The PDK used here is ASAP7 with modified .lib files: the timing, capacitance and power values were changed, while the .lef, .gds and wire RC files are unchanged. All results below are for the modified .lib, and differ from what the original PDK gives.

<file path="src/rtl/md5_result_collector.sv">
// Buffers 512-bit MD5 match blocks in a small FIFO and streams each one out as
// sixteen 32-bit words (M[0] first) over valid/ready, with hit and drop bookkeeping.
module md5_result_collector #(
  parameter int FIFO_DEPTH = 4,
  parameter int BLOCK_W    = 512,
  parameter int WORD_W     = 32,
  parameter int CNT_W      = 16
) (
  input  logic                          clk,
  input  logic                          reset,
  input  logic                          clear,
  input  logic                          find_str,
  input  logic [BLOCK_W-1:0]            result_str,
  input  logic                          word_ready,
  output logic                          word_valid,
  output logic [WORD_W-1:0]             word_data,
  output logic                          word_last,
  output logic [$clog2(FIFO_DEPTH):0]   fifo_count,
  output logic                          busy,
  output logic [CNT_W-1:0]              hit_count,
  output logic                          overflow
);

  localparam int PTR_W = $clog2(FIFO_DEPTH);
  localparam int WORDS = BLOCK_W / WORD_W;
  localparam int IDX_W = $clog2(WORDS);
  localparam logic [PTR_W:0]   DEPTH_CNT = (PTR_W+1)'(FIFO_DEPTH);
  localparam logic [IDX_W-1:0] LAST_IDX  = IDX_W'(WORDS - 1);

  typedef enum logic {IDLE, SEND} state_t;

  state_t               state_reg, state_next;
  logic [BLOCK_W-1:0]   mem [FIFO_DEPTH];
  logic [PTR_W-1:0]     wr_ptr_reg, rd_ptr_reg;
  logic [PTR_W:0]       count_reg, count_next;
  logic [BLOCK_W-1:0]   shift_reg;
  logic [IDX_W-1:0]     idx_reg;
  logic [CNT_W-1:0]     hit_reg;
  logic                 overflow_reg;

  logic pop;
  logic push;
  logic handshake;
  logic sending;

  assign sending   = (state_reg == SEND);
  assign handshake = sending && word_ready;
  // A pop frees a slot at the same edge, so a full FIFO can still take a hit then.
  assign pop       = (state_reg == IDLE) && (count_reg != '0) && !clear;
  assign push      = find_str && !clear && ((count_reg < DEPTH_CNT) || pop);

  always_comb begin
    count_next = count_reg;
    case ({push, pop})
      2'b10:   count_next = count_reg + 1'b1;
      2'b01:   count_next = count_reg - 1'b1;
      default: count_next = count_reg;
    endcase
  end

  always_comb begin
    state_next = state_reg;
    if (clear) begin
      state_next = IDLE;
    end else begin
      case (state_reg)
        IDLE:    if (count_reg != '0) state_next = SEND;
        SEND:    if (handshake && idx_reg == LAST_IDX) state_next = IDLE;
        default: state_next = IDLE;
      endcase
    end
  end

  always_ff @(posedge clk or posedge reset) begin
    if (reset) begin
      state_reg <= IDLE;
    end else begin
      state_reg <= state_next;
    end
  end

  // Block storage carries no reset so it maps onto RAM; the read is registered
  // directly into the serializer shift register.
  always_ff @(posedge clk) begin
    if (push) begin
      mem[wr_ptr_reg] <= result_str;
    end
  end

  always_ff @(posedge clk or posedge reset) begin
    if (reset) begin
      wr_ptr_reg <= '0;
      rd_ptr_reg <= '0;
      count_reg  <= '0;
    end else if (clear) begin
      wr_ptr_reg <= '0;
      rd_ptr_reg <= '0;
      count_reg  <= '0;
    end else begin
      if (push) wr_ptr_reg <= wr_ptr_reg + 1'b1;
      if (pop)  rd_ptr_reg <= rd_ptr_reg + 1'b1;
      count_reg <= count_next;
    end
  end

  always_ff @(posedge clk or posedge reset) begin
    if (reset) begin
      shift_reg <= '0;
      idx_reg   <= '0;
    end else if (clear) begin
      shift_reg <= '0;
      idx_reg   <= '0;
    end else if (pop) begin
      shift_reg <= mem[rd_ptr_reg];
      idx_reg   <= '0;
    end else if (handshake) begin
      shift_reg <= shift_reg >> WORD_W;
      idx_reg   <= idx_reg + 1'b1;
    end
  end

  always_ff @(posedge clk or posedge reset) begin
    if (reset) begin
      hit_reg      <= '0;
      overflow_reg <= 1'b0;
    end else if (clear) begin
      hit_reg      <= '0;
      overflow_reg <= 1'b0;
    end else if (find_str) begin
      if (hit_reg != {CNT_W{1'b1}}) hit_reg <= hit_reg + 1'b1;
      if (!push) overflow_reg <= 1'b1;
    end
  end

  assign word_valid = sending;
  assign word_data  = sending ? shift_reg[WORD_W-1:0] : '0;
  assign word_last  = sending && (idx_reg == LAST_IDX);
  assign busy       = sending;
  assign fifo_count = count_reg;
  assign hit_count  = hit_reg;
  assign overflow   = overflow_reg;

endmodule

</file>
<file path="config.mk">
export PLATFORM = asap7
export DESIGN_NAME = md5_result_collector
export DESIGN_NICKNAME = d
export VERILOG_FILES = /design/src/rtl/md5_result_collector.sv
export SDC_FILE = /design/constraint.sdc
export NUM_CORES = 2
export LEC_CHECK = 0
export BUFFER_PORTS_ARGS = -buffer_cell BUFx4_ASAP7_75t_R
export CORE_UTILIZATION = 65
export CORNER = TC
export CTS_BUF_LIST = BUFx4_ASAP7_75t_R
export DETAILED_ROUTE_END_ITERATION = 8
export PLACE_DENSITY = 0.83
export SETUP_SLACK_MARGIN = 50.0
export SLEW_MARGIN = 20
export SYNTH_ARGS = -nofsm -noshare
export SYNTH_HDL_FRONTEND = slang
export SYNTH_SLANG_ARGS = --single-unit
export TC_NLDM_LIB_FILES = /design/modified/asap7sc7p5t_AO_RVT_TT_nldm_211120.lib /design/modified/asap7sc7p5t_INVBUF_RVT_TT_nldm_220122.lib /design/modified/asap7sc7p5t_OA_RVT_TT_nldm_211120.lib /design/modified/asap7sc7p5t_SIMPLE_RVT_TT_nldm_211120.lib /design/modified/asap7sc7p5t_SEQ_RVT_TT_nldm_220123.lib
</file>
<file path="constraint.sdc">
# times in ps, capacitances in fF
create_clock -name clk -period 3610 [get_ports clk]
set_input_delay 722 -clock clk [delete_from_list [all_inputs] [get_ports clk]]
set_output_delay 722 -clock clk [all_outputs]
set_load 0.5 [all_outputs]
</file>
<file path="asap7_excerpts/config.mk">
# From asap7/config.mk (excerpt)
# A value set with ?= is a default, which the design's own settings replace.
export DONT_USE_CELLS          = *x1p*_ASAP7* *xp*_ASAP7*
export DONT_USE_CELLS          += SDF* ICG*
export PLACE_DENSITY ?= 0.60
export MIN_ROUTING_LAYER       ?= M2
export MIN_CLK_ROUTING_LAYER   ?= M4
export MAX_ROUTING_LAYER       ?= M7
</file>
<file path="asap7_excerpts/tech.lef">
# From asap7/lef/asap7_tech_1x_201209.lef (excerpt)
LAYER M2
  TYPE ROUTING ;
  DIRECTION HORIZONTAL ;
  WIDTH 0.018 ;
  PITCH 0.045 0.036 ;
END M2
LAYER M3
  TYPE ROUTING ;
  DIRECTION VERTICAL ;
  PITCH 0.036 ;
  WIDTH 0.018 ;
END M3
LAYER M4
  TYPE ROUTING ;
  DIRECTION HORIZONTAL ;
  PITCH 0.048 ;
  WIDTH 0.024 ;
END M4
LAYER M5
  TYPE ROUTING ;
  DIRECTION VERTICAL ;
  PITCH 0.048 ;
  WIDTH 0.024 ;
END M5
LAYER M6
  TYPE ROUTING ;
  DIRECTION HORIZONTAL ;
  PITCH 0.064 ;
  WIDTH 0.032 ;
END M6
LAYER M7
  TYPE ROUTING ;
  DIRECTION VERTICAL ;
  PITCH 0.064 ;
  WIDTH 0.032 ;
  TYPE ROUTING ;
  DIRECTION VERTICAL ;
END M7
# From asap7/lef/asap7sc7p5t_28_R_1x_220121a.lef (excerpt)
SITE asap7sc7p5t
  CLASS CORE ;
  SIZE 0.054 BY 0.270 ;
END asap7sc7p5t
</file>
<file path="asap7_excerpts/setRC.tcl">
# From asap7/setRC.tcl (excerpt)
# kohm/um and fF/um, for estimates until the routed wires are extracted.
set_layer_rc -layer M2 -resistance 4.62311E-02 -capacitance 1.84542E-01
set_layer_rc -layer M3 -resistance 3.63251E-02 -capacitance 1.53955E-01
set_layer_rc -layer M4 -resistance 2.03083E-02 -capacitance 1.89434E-01
set_layer_rc -layer M5 -resistance 1.93005E-02 -capacitance 1.71593E-01
set_layer_rc -layer M6 -resistance 1.18619E-02 -capacitance 1.76146E-01
set_layer_rc -layer M7 -resistance 1.25311E-02 -capacitance 1.47030E-01
set_wire_rc -signal -resistance 3.23151E-02 -capacitance 1.73323E-01
set_wire_rc -clock -resistance 5.13971E-02 -capacitance 1.44549E-01
</file>
<file path="asap7_excerpts/modified/cells.lib">
/* Modified .lib (not the original ASAP7 values) */
/* Excerpt of the modified library that the flow read. Cells: for some kinds of gate, the type with
   the most instances after synthesis. It also covers part of the worst setup path after synthesis.
   Some of that path's arcs have their delay table, with only the index points near the path's slews
   and loads. Of an arc's conditions, only those that set its delay on the path are kept. The other
   tables are samples, cut to their first index points. All files have the units and conditions of
   the first. Everything else is left out. */
/* /design/modified/asap7sc7p5t_AO_RVT_TT_nldm_211120.lib (modified) */
library (asap7sc7p5t_AO_RVT_TT_nldm_211120) {
  delay_model : table_lookup;
  capacitive_load_unit (1,ff);
  leakage_power_unit : "1pW";
  time_unit : "1ps";
  voltage_unit : "1V";
  nom_voltage : 0.7;
  lu_table_template (delay_template_7x7_x1) {
    variable_1 : input_net_transition;
    variable_2 : total_output_net_capacitance;
  }
  power_lut_template (power_template_7x7_x1) {
    variable_1 : input_transition_time;
    variable_2 : total_output_net_capacitance;
  }
  cell (AO21x1_ASAP7_75t_R) {
    area : 0.08748;
    leakage_power () {
      value : 61.8798;
    }
    pin (Y) {
      direction : output;
      function : "(A1 * A2) + (B)";
      max_capacitance : 46.08;
      timing () {
        related_pin : "A1";
        timing_sense : positive_unate;
        timing_type : combinational;
        cell_rise (delay_template_7x7_x1) {
          index_1 ("5, 10, 20");
          index_2 ("0.72, 1.44, 2.88");
          values ( \
            "19.3528, 23.1512, 30.0534", \
            "20.6387, 24.4353, 31.3312", \
            "23.0008, 26.8014, 33.7113" \
          );
        }
      }
      internal_power () {
        related_pin : "B";
        when : "(!A1 * !A2)";
        rise_power (power_template_7x7_x1) {
          index_1 ("5, 10, 20");
          index_2 ("0.72, 1.44");
          values ( \
            "0.0960184, 0.0998697", \
            "0.0920664, 0.0957001", \
            "0.0881942, 0.0912567" \
          );
        }
      }
    }
    pin (A1) {
      direction : input;
      capacitance : 0.483742;
    }
    pin (A2) {
      direction : input;
      capacitance : 0.495917;
    }
    pin (B) {
      direction : input;
      capacitance : 0.496541;
    }
  }
}
/* /design/modified/asap7sc7p5t_INVBUF_RVT_TT_nldm_220122.lib (modified) */
library (asap7sc7p5t_INVBUF_RVT_TT_nldm_211120) {
  lu_table_template (delay_template_7x7_x1) {
    variable_1 : input_net_transition;
    variable_2 : total_output_net_capacitance;
  }
  cell (BUFx2_ASAP7_75t_R) {
    area : 0.0729;
    leakage_power () {
      value : 83.2199;
    }
    pin (Y) {
      direction : output;
      function : "A";
      max_capacitance : 92.16;
    }
    pin (A) {
      direction : input;
      capacitance : 0.577021;
    }
  }
  cell (BUFx3_ASAP7_75t_R) {
    area : 0.08748;
    pin (Y) {
      direction : output;
      function : "A";
      max_capacitance : 92.16;
      timing () {
        related_pin : "A";
        timing_sense : positive_unate;
        timing_type : combinational;
        cell_fall (delay_template_7x7_x1) {
          index_1 ("10, 20, 40");
          index_2 ("1.44, 2.88, 5.76, 11.52, 23.04");
          values ( \
            "25.1161, 28.176, 33.3233, 42.4648, 59.8602", \
            "30.1708, 33.2039, 38.3227, 47.2323, 64.6117", \
            "38.6732, 41.8639, 47.1525, 56.328, 73.5435" \
          );
        }
      }
    }
    pin (A) {
      direction : input;
      capacitance : 0.679957;
    }
  }
  cell (INVx1_ASAP7_75t_R) {
    area : 0.04374;
    leakage_power () {
      value : 22.5099;
    }
    pin (Y) {
      direction : output;
      function : "!A";
      max_capacitance : 46.08;
      timing () {
        related_pin : "A";
        timing_sense : negative_unate;
        timing_type : combinational;
        cell_fall (delay_template_7x7_x1) {
          index_1 ("5, 10, 20, 40, 80");
          index_2 ("0.72, 1.44, 2.88");
          values ( \
            "7.14616, 9.9915, 15.5629", \
            "9.17849, 12.0899, 17.6558", \
            "12.0263, 15.9154, 21.898", \
            "15.7901, 21.2089, 29.254", \
            "20.6554, 28.2243, 39.504" \
          );
        }
      }
    }
    pin (A) {
      direction : input;
      capacitance : 0.533138;
    }
  }
}
/* /design/modified/asap7sc7p5t_OA_RVT_TT_nldm_211120.lib (modified) */
library (asap7sc7p5t_OA_RVT_TT_nldm_211120) {
  lu_table_template (delay_template_7x7_x1) {
    variable_1 : input_net_transition;
    variable_2 : total_output_net_capacitance;
  }
  cell (OA211x2_ASAP7_75t_R) {
    area : 0.11664;
    leakage_power () {
      value : 93.4831;
    }
    pin (Y) {
      direction : output;
      function : "(A1 * B * C) + (A2 * B * C)";
      max_capacitance : 92.16;
    }
    pin (A1) {
      direction : input;
      capacitance : 0.492973;
    }
    pin (A2) {
      direction : input;
      capacitance : 0.522077;
    }
    pin (B) {
      direction : input;
      capacitance : 0.39775;
    }
    pin (C) {
      direction : input;
      capacitance : 0.408499;
    }
  }
  cell (OA21x2_ASAP7_75t_R) {
    area : 0.10206;
    pin (Y) {
      direction : output;
      function : "(A1 * B) + (A2 * B)";
      max_capacitance : 92.16;
      timing () {
        related_pin : "A2";
        timing_sense : positive_unate;
        timing_type : combinational;
        cell_fall (delay_template_7x7_x1) {
          index_1 ("5, 10, 20, 40");
          index_2 ("1.44, 2.88");
          values ( \
            "36.0994, 41.3484", \
            "38.1715, 43.4375", \
            "42.9604, 48.2244", \
            "52.1086, 57.4031" \
          );
        }
      }
    }
    pin (A1) {
      direction : input;
      capacitance : 0.560231;
    }
    pin (A2) {
      direction : input;
      capacitance : 0.59074;
    }
    pin (B) {
      direction : input;
      capacitance : 0.578381;
    }
  }
}
/* /design/modified/asap7sc7p5t_SIMPLE_RVT_TT_nldm_211120.lib (modified) */
library (asap7sc7p5t_SIMPLE_RVT_TT_nldm_211120) {
  lu_table_template (delay_template_7x7_x1) {
    variable_1 : input_net_transition;
    variable_2 : total_output_net_capacitance;
  }
  power_lut_template (power_template_7x7_x1) {
    variable_1 : input_transition_time;
    variable_2 : total_output_net_capacitance;
  }
  cell (AND2x2_ASAP7_75t_R) {
    area : 0.08748;
    pin (Y) {
      direction : output;
      function : "(A * B)";
      max_capacitance : 92.16;
      timing () {
        related_pin : "A";
        timing_sense : positive_unate;
        timing_type : combinational;
        cell_fall (delay_template_7x7_x1) {
          index_1 ("20, 40, 80");
          index_2 ("1.44, 2.88");
          values ( \
            "29.2325, 32.8112", \
            "36.8692, 40.551", \
            "48.311, 52.2644" \
          );
        }
      }
    }
    pin (A) {
      direction : input;
      capacitance : 0.386661;
    }
    pin (B) {
      direction : input;
      capacitance : 0.421058;
    }
  }
  cell (AND3x1_ASAP7_75t_R) {
    area : 0.08748;
    leakage_power () {
      value : 49.3724;
    }
    pin (Y) {
      direction : output;
      function : "(A * B * C)";
      max_capacitance : 46.08;
    }
    pin (A) {
      direction : input;
      capacitance : 0.471804;
    }
    pin (B) {
      direction : input;
      capacitance : 0.442412;
    }
    pin (C) {
      direction : input;
      capacitance : 0.441832;
    }
  }
  cell (FAx1_ASAP7_75t_R) {
    area : 0.20412;
    leakage_power () {
      value : 142.167;
    }
    pin (CON) {
      direction : output;
      function : "(!A * !B) + (!A * !CI) + (!B * !CI)";
      max_capacitance : 46.08;
      timing () {
        related_pin : "CI";
        timing_sense : negative_unate;
        timing_type : combinational;
        when : "(!A * B)";
        cell_rise (delay_template_7x7_x1) {
          index_1 ("5, 10, 20");
          index_2 ("1.44, 2.88, 5.76");
          values ( \
            "27.0383, 39.7157, 64.8276", \
            "28.7241, 41.412, 66.7595", \
            "32.1709, 44.8414, 70.1442" \
          );
        }
      }
    }
    pin (SN) {
      direction : output;
      function : "(A * B * !CI) + (A * !B * CI) + (!A * B * CI) + (!A * !B * !CI)";
      max_capacitance : 46.08;
    }
    pin (A) {
      direction : input;
      capacitance : 1.73561;
    }
    pin (B) {
      direction : input;
      capacitance : 1.89687;
    }
    pin (CI) {
      direction : input;
      capacitance : 1.41974;
    }
  }
  cell (NAND2x1_ASAP7_75t_R) {
    area : 0.08748;
    leakage_power () {
      value : 35.5818;
    }
    pin (Y) {
      direction : output;
      function : "(!A) + (!B)";
      max_capacitance : 46.08;
      timing () {
        related_pin : "A";
        timing_sense : negative_unate;
        timing_type : combinational;
        cell_rise (delay_template_7x7_x1) {
          index_1 ("5, 10");
          index_2 ("0.72, 1.44, 2.88");
          values ( \
            "9.54693, 12.274, 17.593", \
            "11.1251, 13.9417, 19.2429" \
          );
        }
      }
    }
    pin (A) {
      direction : input;
      capacitance : 0.782245;
    }
    pin (B) {
      direction : input;
      capacitance : 0.782361;
    }
  }
  cell (NOR2x1_ASAP7_75t_R) {
    area : 0.08748;
    leakage_power () {
      value : 61.5471;
    }
    pin (Y) {
      direction : output;
      function : "(!A * !B)";
      max_capacitance : 46.08;
      timing () {
        related_pin : "A";
        timing_sense : negative_unate;
        timing_type : combinational;
        cell_rise (delay_template_7x7_x1) {
          index_1 ("5, 10, 20");
          index_2 ("0.72, 1.44, 2.88");
          values ( \
            "10.3507, 13.4797, 19.6439", \
            "12.0276, 15.1813, 21.3775", \
            "14.69, 18.1993, 24.4288" \
          );
        }
      }
      internal_power () {
        related_pin : "B";
        rise_power (power_template_7x7_x1) {
          index_1 ("5, 10, 20");
          index_2 ("0.72, 1.44, 2.88");
          values ( \
            "0.348964, 0.355803, 0.360717", \
            "0.3379, 0.348424, 0.351343", \
            "0.330304, 0.335911, 0.342142" \
          );
        }
      }
    }
    pin (A) {
      direction : input;
      capacitance : 0.931265;
    }
    pin (B) {
      direction : input;
      capacitance : 0.945977;
    }
  }
  cell (OR2x2_ASAP7_75t_R) {
    area : 0.08748;
    leakage_power () {
      value : 82.6023;
    }
    pin (Y) {
      direction : output;
      function : "(A) + (B)";
      max_capacitance : 92.16;
      timing () {
        related_pin : "A";
        timing_sense : positive_unate;
        timing_type : combinational;
        cell_rise (delay_template_7x7_x1) {
          index_1 ("5, 10, 20");
          index_2 ("1.44, 2.88, 5.76");
          values ( \
            "21.1198, 24.9709, 31.8599", \
            "23.1336, 27.0028, 33.895", \
            "26.9774, 30.7967, 37.6861" \
          );
        }
      }
    }
    pin (A) {
      direction : input;
      capacitance : 0.440844;
    }
    pin (B) {
      direction : input;
      capacitance : 0.453065;
    }
  }
  cell (TIEHIx1_ASAP7_75t_R) {
    area : 0.04374;
    leakage_power () {
      value : 0.552405;
    }
    pin (H) {
      direction : output;
      function : "1";
    }
  }
  cell (XNOR2x2_ASAP7_75t_R) {
    area : 0.16038;
    leakage_power () {
      value : 106.442;
    }
    pin (Y) {
      direction : output;
      function : "(A * B) + (!A * !B)";
      max_capacitance : 92.16;
      timing () {
        related_pin : "A";
        timing_sense : positive_unate;
        timing_type : combinational;
        when : "B";
        cell_rise (delay_template_7x7_x1) {
          index_1 ("5, 10");
          index_2 ("1.44, 2.88, 5.76");
          values ( \
            "26.5895, 31.0768, 38.7831", \
            "27.9914, 32.4782, 40.1859" \
          );
        }
      }
    }
    pin (A) {
      direction : input;
      capacitance : 0.797577;
    }
    pin (B) {
      direction : input;
      capacitance : 0.771085;
    }
  }
}
/* /design/modified/asap7sc7p5t_SEQ_RVT_TT_nldm_220123.lib (modified) */
library (asap7sc7p5t_SEQ_RVT_TT_nldm_220123) {
  lu_table_template (delay_template_7x7) {
    variable_1 : input_net_transition;
    variable_2 : total_output_net_capacitance;
  }
  power_lut_template (passive_power_template_7x1) {
    variable_1 : input_transition_time;
  }
  cell (DFFHQNx1_ASAP7_75t_R) {
    area : 0.2916;
    leakage_power () {
      value : 94.1922;
    }
    pin (QN) {
      direction : output;
      function : "IQN";
      max_capacitance : 46.08;
      timing () {
        related_pin : "CLK";
        timing_sense : non_unate;
        timing_type : rising_edge;
        cell_rise (delay_template_7x7) {
          index_1 ("5, 10");
          index_2 ("0.72, 1.44, 2.88");
          values ( \
            "56.2627, 62.1102, 71.6339", \
            "58.3336, 64.1876, 73.7134" \
          );
        }
      }
    }
    pin (CLK) {
      direction : input;
      capacitance : 0.498473;
      internal_power () {
        when : "(!D * !QN)";
        fall_power (passive_power_template_7x1) {
          index_1 ("5, 10");
          values ( \
            "0.631221, 0.627446" \
          );
        }
      }
    }
    pin (D) {
      direction : input;
      capacitance : 0.586763;
    }
    ff (IQN,IQNN) {
      clocked_on : "CLK";
      next_state : "!D";
    }
  }
}
</file>
Results with the modified .lib:
# ---- The excerpt's cells in the synthesized netlist
# cell_type count total_area_um2
set synth_cells_by_type {}
lappend synth_cells_by_type {AO21x1 2351 205.665}
lappend synth_cells_by_type {NOR2x1 2126 185.982}
lappend synth_cells_by_type {DFFHQNx1 2048 597.197}
lappend synth_cells_by_type {INVx1 1087 47.545}
lappend synth_cells_by_type {OA211x2 981 114.424}
lappend synth_cells_by_type {NAND2x1 980 85.730}
lappend synth_cells_by_type {BUFx2 572 41.699}
lappend synth_cells_by_type {BUFx3 69 6.036}
lappend synth_cells_by_type {OR2x2 59 5.161}
lappend synth_cells_by_type {OA21x2 39 3.980}
lappend synth_cells_by_type {AND3x1 14 1.225}
lappend synth_cells_by_type {AND2x2 6 0.525}
lappend synth_cells_by_type {XNOR2x2 3 0.481}
lappend synth_cells_by_type {FAx1 1 0.204}
lappend synth_cells_by_type {TIEHIx1 1 0.044}
lappend synth_cells_by_type {{other types (25)} 2187 417.644}
lappend synth_cells_by_type {{all cells} 12524 1713.544}

# ---- Slew, load and delay along the worst setup path after synthesis
# OpenSTA, ideal clock, no wires.
dict set report synth_path_start {
  path_kind {input -> register}
  port_arrival_ps 722.0
}
# cell_type pins edges in_slew_ps load_fF cell_delay_ps t_out_ps
set synth_path_arcs {}
lappend synth_path_arcs {INVx1 {A -> Y} {rise -> fall} 0.0 2.47 11.9 733.9}
lappend synth_path_arcs {AND3x1 {B -> Y} {fall -> fall} 21.2 1.26 25.4 759.2}
lappend synth_path_arcs {BUFx3 {A -> Y} {fall -> fall} 14.0 7.48 38.0 797.3}
lappend synth_path_arcs {BUFx3 {A -> Y} {fall -> fall} 29.1 5.33 41.6 838.9}
lappend synth_path_arcs {BUFx3 {A -> Y} {fall -> fall} 23.2 11.74 49.0 887.9}
lappend synth_path_arcs {AND2x2 {A -> Y} {fall -> fall} 42.0 1.42 37.4 925.3}
lappend synth_path_arcs {FAx1 {CI -> CON} {fall -> rise} 12.5 1.86 33.3 958.6}
lappend synth_path_arcs {INVx1 {A -> Y} {rise -> fall} 60.0 0.40 15.3 973.9}
lappend synth_path_arcs {OA211x2 {C -> Y} {fall -> fall} 17.8 0.59 59.2 1033.1}
lappend synth_path_arcs {OA21x2 {A2 -> Y} {fall -> fall} 19.3 0.59 39.5 1072.6}
lappend synth_path_arcs {OA21x2 {A2 -> Y} {fall -> fall} 13.0 0.59 36.5 1109.1}
dict set report synth_capture {
  t_arrival_ps 1109.1
  t_required_ps 3599.8
  setup_slack_ps 2490.8
}

Results with the modified .lib:
==> results by stage <==
Floorplan:
- The die covers about 0.0028 mm².
- After floorplanning, the core was divided into roughly 190 placement rows.
- Pin placement for this block handled between 500 and 600 I/O pins.
- The core outline area is ~0.0026 mm².
- The starting utilization of the core area is 0.6546.
- The floorplan step set the die width to 53.34 µm.
- From bottom edge to top edge, the die measures roughly 53 µm.

STA:
- The portion of the clock cycle consumed by the worst path in the final layout is 0.4606.
- The post-route worst setup slack is approximately 1900 ps.
- The final period demand of the worst path is around 1700 ps.
- The number of hold-slack violations in the final timing report is 0.
- The worst clock skew is around 18 ps.
- The max-slew violation total from the final report came to 0.
- Based on the critical path, the design can be clocked at up to 601.4 MHz.
- The headroom to the max-slew limit is 0.1213.
- For the final routed database, the setup TNS stands at 0 ps.
- The transition time at the pin with the least slew margin is 281.2 ps.
- The total of endpoints with negative setup slack in the final report is 0.
- Setup repair after global routing left no endpoint under its margin.

Clock network:
- The CTS root buffer is BUFx4_ASAP7_75t_R.
- TritonCTS built the clock tree.
- The H-tree level count is 5.
- The longest clock path from root to sink contains 4 buffers.
- The clock-pin slew reported for the worst setup and hold paths after clock tree synthesis is roughly 27 ps.
- The count of cells resized by post-cts repair is 0.
- The tree built by TritonCTS fans out to 2589 sinks.
- The number of clock buffers added by TritonCTS is 418.
- The number of buffers inserted for hold repair after clock tree synthesis is 0.
- Once the clock tree was built, the setup fixing pass inserted 0 buffers.
- The later-pin clock latency in the skew report is 235 ps.

Placed design:
- In this run the tool buffered the top-level ports with about 570 buffer cells.
- At the end of routability-driven placement, the weighted congestion stood at 0.5913.
- The pre-CTS setup slack is about 1800 ps.
- The detailed-placement wirelength estimate is roughly 24 mm.

GRT:
- The overall overflow remaining after global route is 0.
- The first global-routing pass estimated about 57 mm of wire.
- The number of global-route vias before repair is ~100k.
- The global-route usage over all layers is 0.1562.
- Entering global routing, the biggest net connects 167 pins.

Layout:
- The flip-flop and latch area is around 800 µm².
- The signed area change from the synthesized netlist to the final layout is 5.099%.
- The number of antenna diodes is 0.
- The final layout contains 13704 nets.
- The footprint of the multi-input gates is between 700 and 800 µm².
- The register with the most flip-flops in the layout has ~2000 of them.
- The number of fill cells is about 13000.
- In the final layout, the share of cells above drive strength 1 is 0.1917.

Worst setup path:
- The type of element launching the critical path is an input pin.
- The worst setup path is of the input pin to register kind.
- At the worst endpoint, the required time is roughly 3800 ps.
- The highest net fanout along the worst path is 52.
- Data on the critical path arrives at its endpoint at between 1500 and 2000 ps.
- STA classifies the critical path endpoint as a register.

Route:
- The number of routed nets with antenna violations is 0.
- The via-per-instance ratio is 8.133.
- Before antenna repair, the detailed router went through 6 iterations.
- The final layout contains routed wiring with a total length of around 38 mm.
- Summing over every cut layer, the via total after detailed routing is 114713.
- In this run, the number of DRC markers left after iteration 0 of detailed routing was around 3200.
- In the routed design, unresolved DRC markers number 0.
- The average wire per cell in the routed design is roughly 2.7 µm.

Pwr:
- The power density of the placed cells is roughly 2200 mW/mm².
- Summed over all cells, the static leakage comes to between 600 and 700 nW.
- The worst ir drop on vdd is roughly 0.85 mV.

Synthesis:
- The synthesized design contains 2589 register bits.
- The most used flip-flop cell after synthesis is DFFHQNx1_ASAP7_75t_R.
- For this run, the register share of the synthesized area comes to 0.4682.
- After synthesis, the netlist uses 40 different library cells.
- The average cell area after synthesis is 0.1368 µm².
- By count the netlist is led by AO21x1_ASAP7_75t_R, NOR2x1_ASAP7_75t_R, DFFHQNx1_ASAP7_75t_R.
- The most numerous cell in the Yosys netlist is AO21x1_ASAP7_75t_R.
- After synthesis the cells add up to 0.001714 mm².
- The share of async-settable or async-resettable flops after synthesis is 0.2090.
- After synthesis, the cell types taking the most area are DFFHQNx1_ASAP7_75t_R, AO21x1_ASAP7_75t_R, DFFASRHQNx1_ASAP7_75t_R.
- For this run, the number of Yosys warnings is 1.
- The gate count after technology mapping is ~13000.
- The share of synthesized area in the top cell type comes to 0.3485.
- The post-synthesis cell type with the largest combined area is DFFHQNx1_ASAP7_75t_R.

Job:
- The count of maximum capacitance violations is 0.

Status:
- The run finished with clean final reports.

Min path:
- The worst min-delay path category is register to register.
## through the flow
| stage | utilization | cells | area [µm²] | total power [W] | hold slack, ps |
|---|---|---|---|---|---|
| after floorplan | - | 13064 | 1737 | 0.003268 | 65.06 |
| final | 0.6879 | 14105 | 1801 | 0.003995 | 66.51 |
| after CTS | 0.6824 | 14065 | 1786 | 0.003965 | 66.30 |
| after global routing | 0.6879 | 14105 | 1801 | 0.004109 | 67.88 |
| after global placement | 0.6588 | 13293 | 1725 | 0.003408 | 66.83 |
| after detailed placement | 0.6591 | 13295 | 1725 | 0.003440 | 67.30 |
## critical path, stage by stage
cell                delay (ps)
BUFx4_ASAP7_75t_R           56
INVx1_ASAP7_75t_R          152
AND5x2_ASAP7_75t_R         139
BUFx3_ASAP7_75t_R          115
BUFx3_ASAP7_75t_R          132
BUFx3_ASAP7_75t_R          126
BUFx3_ASAP7_75t_R          120
BUFx3_ASAP7_75t_R          110
NOR2x1_ASAP7_75t_R          28
AO21x1_ASAP7_75t_R          31
## placed cells by master (no fill, tap or decap), drive strengths merged, types with 8 or more instances in the layout
cell / Yosys / final
OA211: 981 / 981
NAND2: 980 / 980
OR3: 33 / 33
AND5: 8 / 8
AND3: 14 / 14
AO222: 46 / 46
AO21: 2509 / 2509
OR2: 60 / 60
AOI21: 28 / 28
INV: 1090 / 1433
TIEHI: 1 / 541
OAI21: 484 / 484
AO221: 33 / 33
DFFASRHQN: 541 / 541
OA21: 39 / 39
BUF: 1066 / 1193
DFFHQN: 2048 / 2048
AOI22: 401 / 401
OR4: 9 / 9
NOR2: 2126 / 2126
## worst paths after layout
kind / startpoint / end / slack (ps) / cells past startpoint
max: clear / mem[3][348] / 1947 / 10
min: shift_reg[377] / shift_reg[377] / 67 / 1
max reg2reg: fifo_count[2] / mem[3][348] / 2555 / 9
min reg2reg: shift_reg[377] / shift_reg[377] / 67 / 1
max in group asynchronous: reset / shift_reg[338] / 2543 / 6
min in group asynchronous: reset / shift_reg[149] / 516 / 2
## report_power, final
group          switching (W)  internal, W  total [W]
combinational       0.000655     0.000867    0.00152
clock               0.000320     0.000239   0.000559
sequential          0.000276      0.00164    0.00191
total                0.00125      0.00274    0.00399
## cells by family (layout without fill, tap and decap cells)
logic type | Yosys count | count (layout) | share of synthesized area
flip-flops | 2589 | 2589 | 0.4682
adder cells (fa/ha/maj) | 1 | 1 | 0.0001191
other | 1 | 541 | 0.00002553
buffers and inverters | 2156 | 2628 | 0.08951
XOR/XNOR | 3 | 3 | 0.0002808
AO/OA/AOI/OAI | 4532 | 4532 | 0.2760
AND/OR/NAND/NOR | 3242 | 3242 | 0.1659
## final cells by class
| cell class | count | share of cell area |
|---|---|---|
| clock inverters | 345 | 0.009764 |
| inverters | 1090 | 0.02659 |
| repair buffers | 768 | 0.05048 |
| flip-flops and latches | 2589 | 0.4455 |
| well taps | 569 | 0.009213 |
| tie cells | 541 | 0.01314 |
| clock buffers | 425 | 0.02409 |
| multi-input cells | 7778 | 0.4212 |
## routing by layer
layer / GRT usage / wire length (µm) / up-vias / part of all wire
M2: 0.3586 / 12320 / 62313 / 0.32
M1: - / - / 42782 / -
M5: 0.03890 / 1463 / 10 / 0.038
M7: 0 / 0 / - / 0
M4: 0.04480 / 5626 / 1092 / 0.15
M3: 0.3231 / 18850 / 8516 / 0.49
M6: 0 / 15 / 0 / 0.00039
No activity file was read; power rests on OpenSTA's default activity.
